[src/rtl/mips_pkg.sv]
// mips_pkg: shared constants for the MIPS front end.
package mips_pkg;
  localparam logic [31:0] NOP_INST = 32'h0000_0000;
  localparam logic F_REQ = 1'b0;
  localparam logic F_HOLD = 1'b1;
  localparam int IMM_MSB = 15;
  localparam int TARGET_MSB = 25;
  function automatic logic [31:0] br_offset(input logic [31:0] inst);
    return {{(29 - IMM_MSB){inst[IMM_MSB]}}, inst[IMM_MSB:0], 2'b00};
  endfunction
endpackage

[src/rtl/fetch_skid.sv]
// fetch_skid: one-entry holding buffer for a fetched word acked while decode is stalled.
module fetch_skid (
  input  logic        clk,
  input  logic        rst,
  input  logic        i_load,
  input  logic        i_clear,
  input  logic [31:0] i_inst,
  input  logic [31:0] i_pc4,
  output logic [31:0] o_inst,
  output logic [31:0] o_pc4,
  output logic        o_full
);
  logic [31:0] r_inst;
  logic [31:0] r_pc4;
  logic        r_full;
  always_ff @(posedge clk or negedge rst)
    if (!rst) begin
      r_inst <= '0;
      r_pc4  <= '0;
      r_full <= 1'b0;
    end else if (i_clear) begin
      r_full <= 1'b0;
    end else if (i_load) begin
      r_inst <= i_inst;
      r_pc4  <= i_pc4;
      r_full <= 1'b1;
    end
  assign o_inst = r_inst;
  assign o_pc4  = r_pc4;
  assign o_full = r_full;
endmodule

[src/rtl/fetch_stage.sv]
// fetch_stage: variable-latency instruction fetch with IF/ID register and skid buffer.
module fetch_stage
  import mips_pkg::*;
(
  input  logic        clk,
  input  logic        rst,
  input  logic [31:0] pc,
  input  logic        d_stall,
  input  logic        flush,
  output logic        imem_req,
  output logic [31:0] imem_addr,
  input  logic        imem_ack,
  input  logic [31:0] imem_rdata,
  output logic        f_stall,
  output logic [31:0] fd_Inst,
  output logic        fd_valid,
  output logic [31:0] fd_pc_plus_4,
  output logic [25:0] fd_Inst_25_0,
  output logic [31:0] fd_br_signext_sl2
);
  logic        r_state;
  logic [31:0] r_inst;
  logic        r_valid;
  logic [31:0] r_pc4;
  logic [31:0] w_pc4;
  logic [31:0] w_sk_inst;
  logic [31:0] w_sk_pc4;
  logic        w_sk_full;
  logic        w_in_req;
  logic        w_take;
  logic        w_park;
  logic        w_drain;
  logic        w_unused_pc;
  assign w_unused_pc = ^pc[1:0];
  assign imem_addr = {pc[31:2], 2'b00};
  assign w_pc4     = imem_addr + 32'd4;
  assign w_in_req  = (r_state == F_REQ);
  assign w_take    = w_in_req & imem_ack & ~d_stall;
  assign w_park    = w_in_req & imem_ack & d_stall;
  assign w_drain   = (r_state == F_HOLD) & w_sk_full & ~d_stall;
  // rst gates the request so it drops while reset is held, not just after the edge
  assign imem_req  = rst & w_in_req;
  assign f_stall   = rst & w_in_req & ~imem_ack;
  fetch_skid u_skid (
    .clk     (clk),
    .rst     (rst),
    .i_load  (w_park & ~flush),
    .i_clear (flush | w_drain),
    .i_inst  (imem_rdata),
    .i_pc4   (w_pc4),
    .o_inst  (w_sk_inst),
    .o_pc4   (w_sk_pc4),
    .o_full  (w_sk_full)
  );
  // flush outranks capture: an ack in the flush cycle is dropped and refetched
  always_ff @(posedge clk or negedge rst)
    if (!rst) begin
      r_state <= F_REQ;
      r_inst  <= NOP_INST;
      r_valid <= 1'b0;
      r_pc4   <= '0;
    end else if (flush) begin
      r_state <= F_REQ;
      r_inst  <= NOP_INST;
      r_valid <= 1'b0;
    end else if (w_take) begin
      r_inst  <= imem_rdata;
      r_valid <= 1'b1;
      r_pc4   <= w_pc4;
    end else if (w_park) begin
      r_state <= F_HOLD;
    end else if (w_drain) begin
      r_state <= F_REQ;
      r_inst  <= w_sk_inst;
      r_valid <= 1'b1;
      r_pc4   <= w_sk_pc4;
    end
  assign fd_Inst           = r_inst;
  assign fd_valid          = r_valid;
  assign fd_pc_plus_4      = r_pc4;
  assign fd_Inst_25_0      = r_inst[TARGET_MSB:0];
  assign fd_br_signext_sl2 = br_offset(r_inst);
endmodule

[config.mk]
export PLATFORM = asap7
export DESIGN_NAME = fetch_stage
export DESIGN_NICKNAME = d
export VERILOG_FILES = /design/src/rtl/mips_pkg.sv /design/src/rtl/fetch_skid.sv /design/src/rtl/fetch_stage.sv
export SDC_FILE = /design/constraint.sdc
export NUM_CORES = 1
export LEC_CHECK = 0
export ABC_AREA = 1
export BUFFER_PORTS_ARGS = -buffer_cell BUFx2_ASAP7_75t_R
export CORE_MARGIN = 2
export CORE_UTILIZATION = 54
export CORNER = BC
export DETAILED_ROUTE_END_ITERATION = 10
export PLACE_DENSITY = 0.86
export SLEW_MARGIN = 20
export SYNTH_ARGS = -nofsm -noshare
export SYNTH_HDL_FRONTEND = slang
export SYNTH_SLANG_ARGS = --single-unit
[constraint.sdc]
# times in ps, capacitances in fF
create_clock -name clk -period 395 [get_ports clk]
set_input_delay 98.75 -clock clk [delete_from_list [all_inputs] [get_ports clk]]
set_output_delay 98.75 -clock clk [all_outputs]
set_load 2 [all_outputs]
# Yosys cells after proc, flatten, opt, wreduce, memory -nomap -nowiden
# Index checks and enable logic that the tools add are counted.
[totals]
regBits = 131
in_bits = 69
out_inout_bits = 157
wordCells = 50
[classes]
add_sub_neg = 1
eq_ne = 3
n_mux = 17
n_bitwise = 14
n_reduce_logical = 8
[ops]
columns = ["operator", "n"]
rows = [
  ["$mux W32", 7],
  ["$add A32 B3 Y32 const B", 1],
  ["$mux W1", 10],
  ["$and A1 B1 Y1", 8],
  ["$reduce_and A2 Y1", 3],
  ["$reduce_bool A3 Y1", 2],
  ["$not A1 Y1", 5],
  ["$ne A2 B2 Y1 const B", 2],
  ["$reduce_bool A2 Y1", 2],
  ["$ne A3 B3 Y1 const B", 1],
  ["$reduce_and A3 Y1", 1],
  ["$or A1 B1 Y1", 1],
]

# Longest topological paths before layout
# Gate-level depths: netlist of the first run.
[logic_depth]
depth_word = 6
mapped_depth = 10

# Hierarchy
# A second synthesis of the first run with hierarchy kept.
[hier_totals]
cells_unflattened = 1001
hier_area_um2 = 133.101
[by_module_without_submodules]
columns = ["module", "n_inst", "cells_each", "area_each_um2", "seq_area_each_um2"]
rows = [
  ["fetch_stage", 1, 647, 77.041, 25.019],
  ["fetch_skid", 1, 354, 56.060, 24.640],
]

# Least setup slack after synthesis of the first run
# Ideal clock, no wire load.
[synth_timing]
path_type = "input to register"
startpoint = "input d_stall"
endpoint = "register r_pc4[18] (netlist: fd_pc_plus_4[18])"
arrival_ps = 223.2
path_slack_ps = 156.7
cell_stages = 9
path_buffers = 2
path_cell_list = "INVx2 > AND3x1 > NOR2x2 > NAND2x2 > NAND2x2 > BUFx12f > BUFx12f > AO21x1 > OAI21x1"
[synth_via]
elab_chain_cells = 4
word_cells_on_any_way = 8
classes_between = "1 x eq/ne; 1 x mux; 4 x bitwise; 2 x reduce/logical"
[synth_rtl]
columns = ["element", "line_no", "text"]
rows = [
  ["start: declaration", "fetch_stage.sv:8", "input logic d_stall,"],
  ["$not A1 Y1", "fetch_stage.sv:38, fetch_stage.sv:40", ""],
  ["$and A1 B1 Y1 (on tied branches)", "fetch_stage.sv:38, fetch_stage.sv:40", ""],
  ["$ne A2 B2 Y1 (no source line) / $reduce_bool A2 Y1 (equally long branches)", "--", ""],
  ["$reduce_and A3 Y1 (no source line)", "--", ""],
  ["end signal: assignment", "fetch_stage.sv:69", "r_pc4 <= w_pc4;"],
  ["end signal: assignment", "fetch_stage.sv:76", "r_pc4 <= w_sk_pc4;"],
  ["end: declaration", "fetch_stage.sv:24", "logic [31:0] r_pc4;"],
]
# Several ways; a longest one is shown, not always the timed one.
# A chain may end at the register's enable or synchronous reset.

# Worst setup path after layout of the first run
[layout_timing]
startpoint = "register r_inst[15] (netlist: fd_Inst[15])"
endpoint = "output fd_br_signext_sl2[26]"
[layout_rtl]
columns = ["element", "line_no", "text"]
rows = [
  ["start: declaration", "fetch_stage.sv:22", "logic [31:0] r_inst;"],
  ["start signal: assignment", "fetch_stage.sv:67", "r_inst <= imem_rdata;"],
  ["start signal: assignment", "fetch_stage.sv:74", "r_inst <= w_sk_inst;"],
  ["end: declaration", "fetch_stage.sv:19", "output logic [31:0] fd_br_signext_sl2"],
]
# No word-level cell between the ends.

==> out/metrics.cfg, run 1 <==
[worst_setup_path]
start_kind = register
worstReg2RegStart = r_state$_DFFE_PN0P_
critPathCaptureType = output pin
reg2reg_depth = 9
setup.worst_path.class = register to output pin
r2r-end = fd_pc_plus_4[28]$_DFFE_PN0P_
crit_arrival_ps = 163
crit_required_ps = 296
critPathMaxFanout = 18
rrSetupSlack_ps = 151

[sta]
max_freq_mhz = 3820
report.final.setup_viol = 0
fin_crit_ps = 262
setup_tns_ps = 0
slew_violations = 0
tightest_slew_ps = 148
skew_ps = 3.21
hold_violations = 0
fin_crit_sh_pct = 66.3
relSlewSlack_pct = 53.7
rsz0062_at_grt = false
setup_ws_ps = 133

[die]
start_util_pct = 55.7
core_um2 = 202
io_pins = 226
chipHeight_um = 18.4
dieArea_um2 = 339
row_count = 52
die_w_um = 18.4

[layout]
n_antenna_cell = 0
final_util_pct = 65.9
final_cells = 1213
area_growth_pct = 18.4
layout_common_cells = BUFx2 (217), NOR2x1 (134), DFFASRHQNx1 (127), TIEHIx1 (127), AO21x1 (119)
layout.nets = 1165
drive_above_1_share_pct = 28.0
final_common_cell = BUFx2

[place]
portBuffers = 217
post-dp-hpwl_mm = 1.91
dp_cells = 1181
place.gp.congestion = 0.552
post-place-ws_ps = 102

[status]
status = completed

[flow_run]
cap_violations = 0

[logic_synthesis]
netlist_area_um2 = 112
synth.distinct_cells = 27
avgSynthCellArea_um2 = 0.132
syn-instance-count = 851
ys_seq_area_share_pct = 42.8
yosys_warnings = 1
ys_seq_elements = 127

[routing]
wl_m3_mm = 1.15
drc_errors = 0
totalWireLength_mm = 2.45
wl_m2_um = 875
vias = 7904
wl_per_cell_um = 2.02
drt-vias-per-instance = 6.52
first_iter_violations = 164
wl_m4_um = 289
antenna_left = 0
dr.pass1.iters = 4

[power]
pwr-share-comb_pct = 31.3
switching_power_uw = 549
clockPowerShare_pct = 31.9
seq_power_share_pct = 36.9
power.density_nw_per_um2 = 11900
vdd_drop_max_v = 0.00387
leakage_nw = 61.3
p_int_mw = 1.03
switching_share_pct = 34.8

[cts]
clk_pin_slew_ps = 12
cts_setup_buffers = 0
clock_latency_ps = 62
cts_root_buffer = BUFx4
clock-sinks = 127
clock_tree.buffer_depth = 2
cts_buffers = 17
htree_levels = 4
cts_tree = built
ctsHoldBuffers = 0
post_cts_resized = 0

[global_routing]
grt_max_degree = 83
gr-total-overflow = 0
grt_pass1_vias = 7341
grt_pass1_wl_mm = 3.85
grt_usage_pct = 8.68

[min_path]
min_from = u_skid.o_pc4[22]$_DFFE_PN0P_
min_to = u_skid.o_pc4[22]$_DFFE_PN0P_
hold_path_depth = 1
hp-class = register to register

==> cells in the mapped netlist, drive strengths merged <==
library cell  instances  area [um^2]
INV                  91         4.05
XNOR2                 4        0.642
NOR2                137         12.2
AOI21                25         2.92
TIEHI                 1       0.0437
AND2                 24         2.16
NAND2                89         8.02
BUF                 131         10.3
AND3                  3        0.262
OAI21                38         4.43
TIELO                 1       0.0437
OA21                  1        0.102
AO22                 32         4.20
DFFASRHQN           127         48.1
XOR2                 12         1.92
NAND3                12         1.92
AO21                119         10.4
NOR3                  4        0.642
==> through the flow <==
step                      hold WS (ps)  total power, mW  area (um^2)
after floorplan                   36.9            0.969          118
after global placement            37.8             1.08          128
after detailed placement          38.1             1.09          128
after CTS                         38.3             1.59          133
after global routing              39.1             1.63          133
final                             38.2             1.58          133
==> cell families (layout without fill, tap and decap cells) <==
group | after synthesis | in the layout | share of synthesized area, %
AO/OA/AOI/OAI | 215 | 215 | 19.6
XOR/XNOR | 16 | 16 | 2.28
buffers and inverters | 222 | 349 | 12.8
flip-flops | 127 | 127 | 42.8
other | 2 | 133 | 0.0779
AND/OR/NAND/NOR | 269 | 269 | 22.4
==> flip-flops by register name, indices dropped and copies added (netlist names) <==
| signal | count |
|---|---|
| u_skid.o_inst | 32 |
| r_state | 1 |
| fd_valid | 1 |
| fd_Inst | 32 |
| u_skid.o_full | 1 |
| u_skid.o_pc4 | 30 |
| fd_pc_plus_4 | 30 |
==> routing by layer <==
layer | GRT usage (%) | vias up | part of all wire (%)
M3 | 16.7 | 544 | 47
M1 | - | 2963 | -
M2 | 18.9 | 4259 | 36
M4 | 3.80 | 138 | 12
M5 | 3.30 | 0 | 5.6
M7 | 0 | - | 0
M6 | 0 | 0 | 0
==> final cells by class <==
type / instances / area [um^2]
fillers: 1116 / 68.7
multi-input cells: 500 / 49.9
flip-flops and latches: 127 / 48.1
repair buffers: 226 / 17.0
tie cells: 133 / 5.82
inverters: 91 / 4.05
clock buffers: 19 / 3.62
well taps: 104 / 3.03
clock inverters: 13 / 1.46
==> worst max-delay path, stage by stage (launching register included) <==
cell         delay (ps)
DFFASRHQNx1          39
INVx1                36
BUFx2                26
==> worst max path at each step <==
| stage | from | to | slack, ps | cells past startpoint |
|---|---|---|---|---|
| 3_3_place_gp | d_stall | fd_pc_plus_4[23]$_DFFE_PN0P_ | 105 | 10 |
| 4_1_cts | fd_Inst[15]$_DFFE_PN0P_ | fd_br_signext_sl2[26] | 130 | 2 |
| 6_report | fd_Inst[15]$_DFFE_PN0P_ | fd_br_signext_sl2[26] | 133 | 2 |
| 3_5_place_dp | d_stall | fd_pc_plus_4[28]$_DFFE_PN0P_ | 102 | 10 |
| 2_1_floorplan | d_stall | fd_pc_plus_4[18]$_DFFE_PN0P_ | 157 | 9 |
| 5_1_grt | fd_Inst[15]$_DFFE_PN0P_ | fd_br_signext_sl2[26] | 122 | 2 |
==> power by group through the flow <==
stage                     sequential, mW  combinational, mW  clock, mW
after floorplan                    0.584              0.385          0
after global placement             0.588              0.490          0
after detailed placement           0.590              0.496          0
after CTS                          0.582              0.499      0.506
after global routing               0.586              0.521      0.524
final                              0.582              0.493      0.503
Note: power is estimated with default switching activity, not from simulation.
==> run 2: changes to the inputs <==
==> constraint.sdc (replaced) <==
# times in ps, capacitances in fF
create_clock -name clk -period 270 [get_ports clk]
set_input_delay 67.5 -clock clk [delete_from_list [all_inputs] [get_ports clk]]
set_output_delay 67.5 -clock clk [all_outputs]
set_load 2 [all_outputs]
==> run 2 against run 1 <==
Clock skew increased by 1.3 ps; core utilization rose by 0.75 points; combinational power is 47% higher.
==> out/metrics.cfg, run 2 (synthesis gave the netlist of run 1 again) <==
[worst_setup_path]
crit_path_max_incr_delay_ps = 39  ; about the same
worstReg2RegStart = r_state$_DFFE_PN0P_
crit_chain = INVx1, BUFx2
reg2reg_depth = 9  ; unchanged
setup.worst_path.class = register to output pin
start_kind = register
crit_family = buffers and inverters
crit_required_ps = 203  ; -94 ps
rrSetupSlack_ps = 49  ; -102 ps
r2r-end = fd_pc_plus_4[28]$_DFFE_PN0P_
critPathMaxFanout = 18  ; unchanged
crit_arrival_ps = 162  ; about the same
critPathCaptureType = output pin
crit_buf_inv = 2  ; unchanged
critPathSlowestCell = DFFASRHQNx1

[cts]
cts_buffers = 17  ; unchanged
post_cts_resized = 0  ; unchanged
clk_pin_slew_ps = 14  ; about the same
clock-sinks = 127  ; unchanged
cts_tree = built
ctsHoldBuffers = 0  ; unchanged
cts_setup_buffers = 0  ; unchanged
htree_levels = 4  ; unchanged
clock_tree.buffer_depth = 2  ; unchanged
cts_root_buffer = BUFx4
clock_latency_ps = 62  ; about the same

[die]
die_w_um = 18.4  ; unchanged
core_um2 = 202  ; unchanged
start_util_pct = 55.7  ; unchanged
io_pins = 226  ; unchanged
row_count = 52  ; unchanged
dieArea_um2 = 339  ; unchanged
chipHeight_um = 18.4  ; unchanged

[sta]
slew_violations = 0  ; unchanged
setup_tns_ps = 0  ; unchanged
relSlewSlack_pct = 50.6  ; -3.1 points
hold_violations = 0  ; unchanged
tightest_slew_ps = 158  ; +9.97 ps
fin_crit_sh_pct = 85.1
setup_ws_ps = 40.3  ; -92.7 ps
rsz0062_at_grt = false
skew_ps = 4.52  ; +1.31 ps
fin_crit_ps = 230
max_freq_mhz = 4350
report.final.setup_viol = 0  ; unchanged

[power]
switching_share_pct = 35.2  ; +0.39 points
fin_total_pwr_mw = 2.34  ; +49%
pwr-share-comb_pct = 31.0  ; -0.3 points
p_int_mw = 1.52  ; +48%
switching_power_uw = 825  ; +50%
vdd_drop_max_v = 0.00645  ; +67%
clockPowerShare_pct = 32.7  ; +0.8 points
leakage_nw = 62.3  ; +1.6%
seq_power_share_pct = 36.3  ; -0.6 points
power.density_nw_per_um2 = 17400  ; +47%

[layout]
final_util_pct = 66.7  ; +0.75 points
drive_above_1_share_pct = 28.4  ; +0.32 points
n_antenna_cell = 0  ; unchanged
final_common_cell = BUFx2
area_growth_pct = 19.7
layout.nets = 1170  ; +0.43%
layout_common_cells = BUFx2 (216), NOR2x1 (134), DFFASRHQNx1 (127), TIEHIx1 (127), AO21x1 (119)

[place]
post-dp-hpwl_mm = 1.92  ; +0.70%
place.gp.congestion = 0.548  ; -0.74%
portBuffers = 217  ; unchanged
post-place-ws_ps = 26.8  ; -74.8 ps

[routing]
first_iter_violations = 173  ; +5.5%
drc_errors = 0  ; unchanged
wl_m3_mm = 1.13  ; -2.1%
highest_layer = M5
drt-vias-per-instance = 6.49  ; -0.42%
antenna_left = 0  ; unchanged
vias = 7903  ; -0.013%
dr.pass1.iters = 3  ; -1
wl_per_cell_um = 2.02  ; about the same
totalWireLength_mm = 2.46  ; +0.37%
wl_m2_um = 866  ; -1.0%
wl_m4_um = 312  ; +8.0%

[global_routing]
grt_usage_pct = 8.74  ; +0.061 points
grt_max_degree = 74  ; -11%
gr-total-overflow = 0  ; unchanged
grt_pass1_vias = 7268  ; -0.99%
grt_pass1_wl_mm = 3.88  ; +0.57%

[min_path]
min_to = u_skid.o_inst[27]$_DFFE_PN0P_
min_from = imem_rdata[27]
hold_path_depth = 2  ; +1
hp-class = input port to register

[status]
status = completed

[flow_run]
cap_violations = 0  ; unchanged

-- run 2: routing by layer --
| layer | GRT usage [%] | up-vias |
|---|---|---|
| M7 | 0 | - |
| M6 | 0 | 0 |
| M5 | 3.52 | 0 |
| M4 | 4.06 | 151 |
| M3 | 16.4 | 570 |
| M2 | 19.1 | 4209 |
| M1 | - | 2973 |
-- run 2: cell type report --
type	instances	area, um^2
Fill cell	1057	67.2
Sequential cell	127	48.1
Timing Repair Buffer	231	17.7
Tap cell	104	3.03
Multi-Input combinational cell	500	49.9
Clock inverter	14	2.26
Clock buffer	18	3.60
Tie cell	133	5.82
Inverter	91	4.05
-- run 2: worst max path at each step --
stage,startpoint,endpoint,slack [ps],cells after the start
final,fd_Inst[15]$_DFFE_PN0P_,fd_Inst_25_0[15],40,2
after global routing,fd_Inst[15]$_DFFE_PN0P_,fd_br_signext_sl2[22],30,2
after CTS,fd_Inst[15]$_DFFE_PN0P_,fd_br_signext_sl2[27],38,2
after detailed placement,pc[2],fd_pc_plus_4[17]$_DFFE_PN0P_,27,8
after global placement,pc[2],fd_pc_plus_4[17]$_DFFE_PN0P_,29,8
after floorplan,d_stall,fd_pc_plus_4[18]$_DFFE_PN0P_,63,9
-- run 2: power by group through the flow --
stage / Sequential, mW / Clock, mW / Combinational [mW]
floorplan: 0.855 / 0 / 0.563
global placement: 0.860 / 0 / 0.722
detailed placement: 0.863 / 0 / 0.730
CTS: 0.851 / 0.772 / 0.734
global route: 0.858 / 0.800 / 0.766
finish: 0.850 / 0.766 / 0.727
-- run 2: stage by stage --
| step | cell area [um^2] | hold WS, ps | instances |
|---|---|---|---|
| finish | 135 | 18.4 | 1218 |
| global route | 135 | 15.3 | 1218 |
| CTS | 135 | 17.0 | 1218 |
| detailed placement | 129 | 38.3 | 1186 |
| global placement | 129 | 37.9 | 1186 |
| floorplan | 118 | 36.9 | 982 |
-- run 2: worst register-to-register path, delay by kind of cell (launching register included) --
kind	cells	stage delay, ps
compound gates	2	45
buf+inv	2	36
flops	1	53
simple gates	5	72
==> run 3: changes to the inputs <==
--- a/config.mk
+++ b/config.mk
@@ -7,8 +7,10 @@
 export LEC_CHECK = 0
 export ABC_AREA = 1
 export BUFFER_PORTS_ARGS = -buffer_cell BUFx2_ASAP7_75t_R
+export CELL_PAD_IN_SITES_DETAIL_PLACEMENT = 1
+export CELL_PAD_IN_SITES_GLOBAL_PLACEMENT = 1
 export CORE_MARGIN = 2
-export CORE_UTILIZATION = 54
+export CORE_UTILIZATION = 42
 export CORNER = BC
 export DETAILED_ROUTE_END_ITERATION = 10
 export PLACE_DENSITY = 0.86
==> run 3 against run 2 <==
Die area is 22% higher; final cell count is 1.1% higher; wire length is 12% higher; clock power is 1% higher; cell area is 0.96% higher; critical path depth stayed put; worst setup slack worse by 2.6 ps; worst hold slack worse by 1.4 ps; combinational power is 0.7% higher; via count is 1.5% higher; non-clock buffer count stayed put; count of clock-buffer cells in the layout is 1 lower; critical endpoint is now fd_br_signext_sl2[23]; highest routed layer unchanged.
==> out/metrics.cfg, run 3 (synthesis gave the netlist of run 1 again) <==
[global_routing]
grt_usage_pct = 7.98  ; -0.76 points
grt_pass1_vias = 7686  ; +5.8%
grt_max_degree = 128  ; +73%
gr-total-overflow = 0  ; unchanged
grt_pass1_wl_mm = 4.25  ; +9.7%

[sta]
report.final.setup_viol = 0  ; unchanged
setup_tns_ps = 0  ; unchanged
slew_violations = 0  ; unchanged
fin_crit_ps = 232  ; +2.58 ps
hold_violations = 0  ; unchanged
max_freq_mhz = 4300  ; -1.1%
rsz0062_at_grt = false
relSlewSlack_pct = 58.0  ; +7.4 points
fin_crit_sh_pct = 86.0  ; +0.95 points
skew_ps = 3.81  ; -0.707 ps
tightest_slew_ps = 134  ; -23.7 ps

[worst_setup_path]
critPathMaxFanout = 18  ; unchanged
crit_buf_inv = 2  ; unchanged
crit_family = buffers and inverters
reg2reg_depth = 9  ; unchanged
critPathSlowestCell = DFFASRHQNx1
crit_arrival_ps = 165  ; +3 ps
start_kind = register
r2r-end = fd_pc_plus_4[28]$_DFFE_PN0P_
setup.worst_path.class = register to output pin
rrSetupSlack_ps = 39  ; -11 ps
crit_path_max_incr_delay_ps = 39  ; about the same
crit_required_ps = 203  ; about the same
worstReg2RegStart = r_state$_DFFE_PN0P_
crit_chain = INVx1, BUFx2
critPathCaptureType = output pin

[routing]
drt-vias-per-instance = 6.51  ; +0.33%
first_iter_violations = 192  ; +11%
wl_m3_mm = 1.26  ; +12%
drc_errors = 0  ; unchanged
dr.pass1.iters = 4  ; +1
totalWireLength_mm = 2.75  ; +12%
vias = 8020  ; +1.5%
wl_per_cell_um = 2.23  ; +10%
wl_m4_um = 282  ; -9.6%
antenna_left = 0  ; unchanged
wl_m2_mm = 1.04  ; +20%

[die]
dieArea_um2 = 414  ; +22%
start_util_pct = 43.4  ; -12 points
io_pins = 226  ; unchanged
row_count = 59  ; +13%
core_um2 = 259  ; +28%
die_w_um = 20.4  ; +10%
chipHeight_um = 20.4  ; +10%

[layout]
drive_above_1_share_pct = 28.4  ; unchanged
layout.nets = 1170  ; unchanged
n_antenna_cell = 0  ; unchanged
area_growth_pct = 20.9
layout_common_cells = BUFx2 (216), NOR2x1 (134), DFFASRHQNx1 (127), TIEHIx1 (127), AO21x1 (119)
final_common_cell = BUFx2

[power]
leakage_nw = 62.3  ; +0.10%
vdd_drop_max_v = 0.00563  ; -13%
p_int_mw = 1.50  ; -1.1%
switching_share_pct = 36.3  ; +1.1 points
fin_total_pwr_mw = 2.36  ; +0.58%
clockPowerShare_pct = 32.9  ; +0.2 points
pwr-share-comb_pct = 31.1  ; about the same
power.density_nw_per_um2 = 17400  ; -0.38%
seq_power_share_pct = 36.0  ; -0.3 points
switching_power_uw = 855  ; +3.7%

[cts]
cts_tree = built
clock-sinks = 127  ; unchanged
cts_buffers = 17  ; unchanged
cts_root_buffer = BUFx4
clock_tree.buffer_depth = 2  ; unchanged
clk_pin_slew_ps = 14  ; about the same
ctsHoldBuffers = 0  ; unchanged
htree_levels = 4  ; unchanged
post_cts_resized = 0  ; unchanged
clock_latency_ps = 62  ; about the same
cts_setup_buffers = 0  ; unchanged

[min_path]
min_from = imem_rdata[8]
hp-class = input port to register
min_to = u_skid.o_inst[8]$_DFFE_PN0P_
hold_path_depth = 2  ; unchanged

[place]
place.gp.congestion = 0.534  ; -2.6%
portBuffers = 217  ; unchanged
post-dp-hpwl_mm = 2.08  ; +8.3%

[flow_run]
cap_violations = 0  ; unchanged

[status]
status = completed

run 3: how the worst max path moves through the flow:
stage	startpoint	end	slack, ps	cells after the start
after floorplan	d_stall	fd_pc_plus_4[18]$_DFFE_PN0P_	63	9
after global placement	pc[2]	fd_pc_plus_4[17]$_DFFE_PN0P_	23	8
after detailed placement	pc[2]	fd_pc_plus_4[17]$_DFFE_PN0P_	21	8
after CTS	fd_Inst[15]$_DFFE_PN0P_	fd_br_signext_sl2[23]	35	2
after global routing	fd_Inst[15]$_DFFE_PN0P_	fd_br_signext_sl2[23]	29	2
final	fd_Inst[15]$_DFFE_PN0P_	fd_br_signext_sl2[23]	38	2
run 3: cell type report:
cell class / count / area, um^2
clock buffer: 17 / 3.37
multi-input combinational: 500 / 49.9
clock inverter: 15 / 3.32
tap: 118 / 3.44
fill: 1880 / 123
inverter: 91 / 4.05
tie: 133 / 5.82
timing repair buffer: 231 / 17.8
sequential: 127 / 48.1
run 3: stage by stage:
step	area, um^2	utilization, %	setup slack, ps	hold WS (ps)	std cells
floorplan	118	-	62.9	36.9	982
global placement	129	49.7	22.6	37.9	1199
detailed placement	129	49.7	20.6	38.4	1199
CTS	135	52.3	35.0	15.7	1231
global route	136	52.5	28.7	13.3	1232
finish	136	52.5	37.7	17.0	1232
run 3: power groups by stage:
stage	clock [mW]	combinational, mW	sequential (mW)
final	0.775	0.732	0.850
after global routing	0.807	0.776	0.857
after CTS	0.781	0.740	0.852
after detailed placement	0	0.736	0.864
after global placement	0	0.725	0.860
after floorplan	0	0.563	0.855
run 3: routing by layer:
metal | GRT usage [%] | part of all wire (%)
M7 | 0 | 0
M6 | 0 | 0
M5 | 2.95 | 6.2
M4 | 3.60 | 10
M2 | 17.2 | 38
M3 | 15.5 | 46
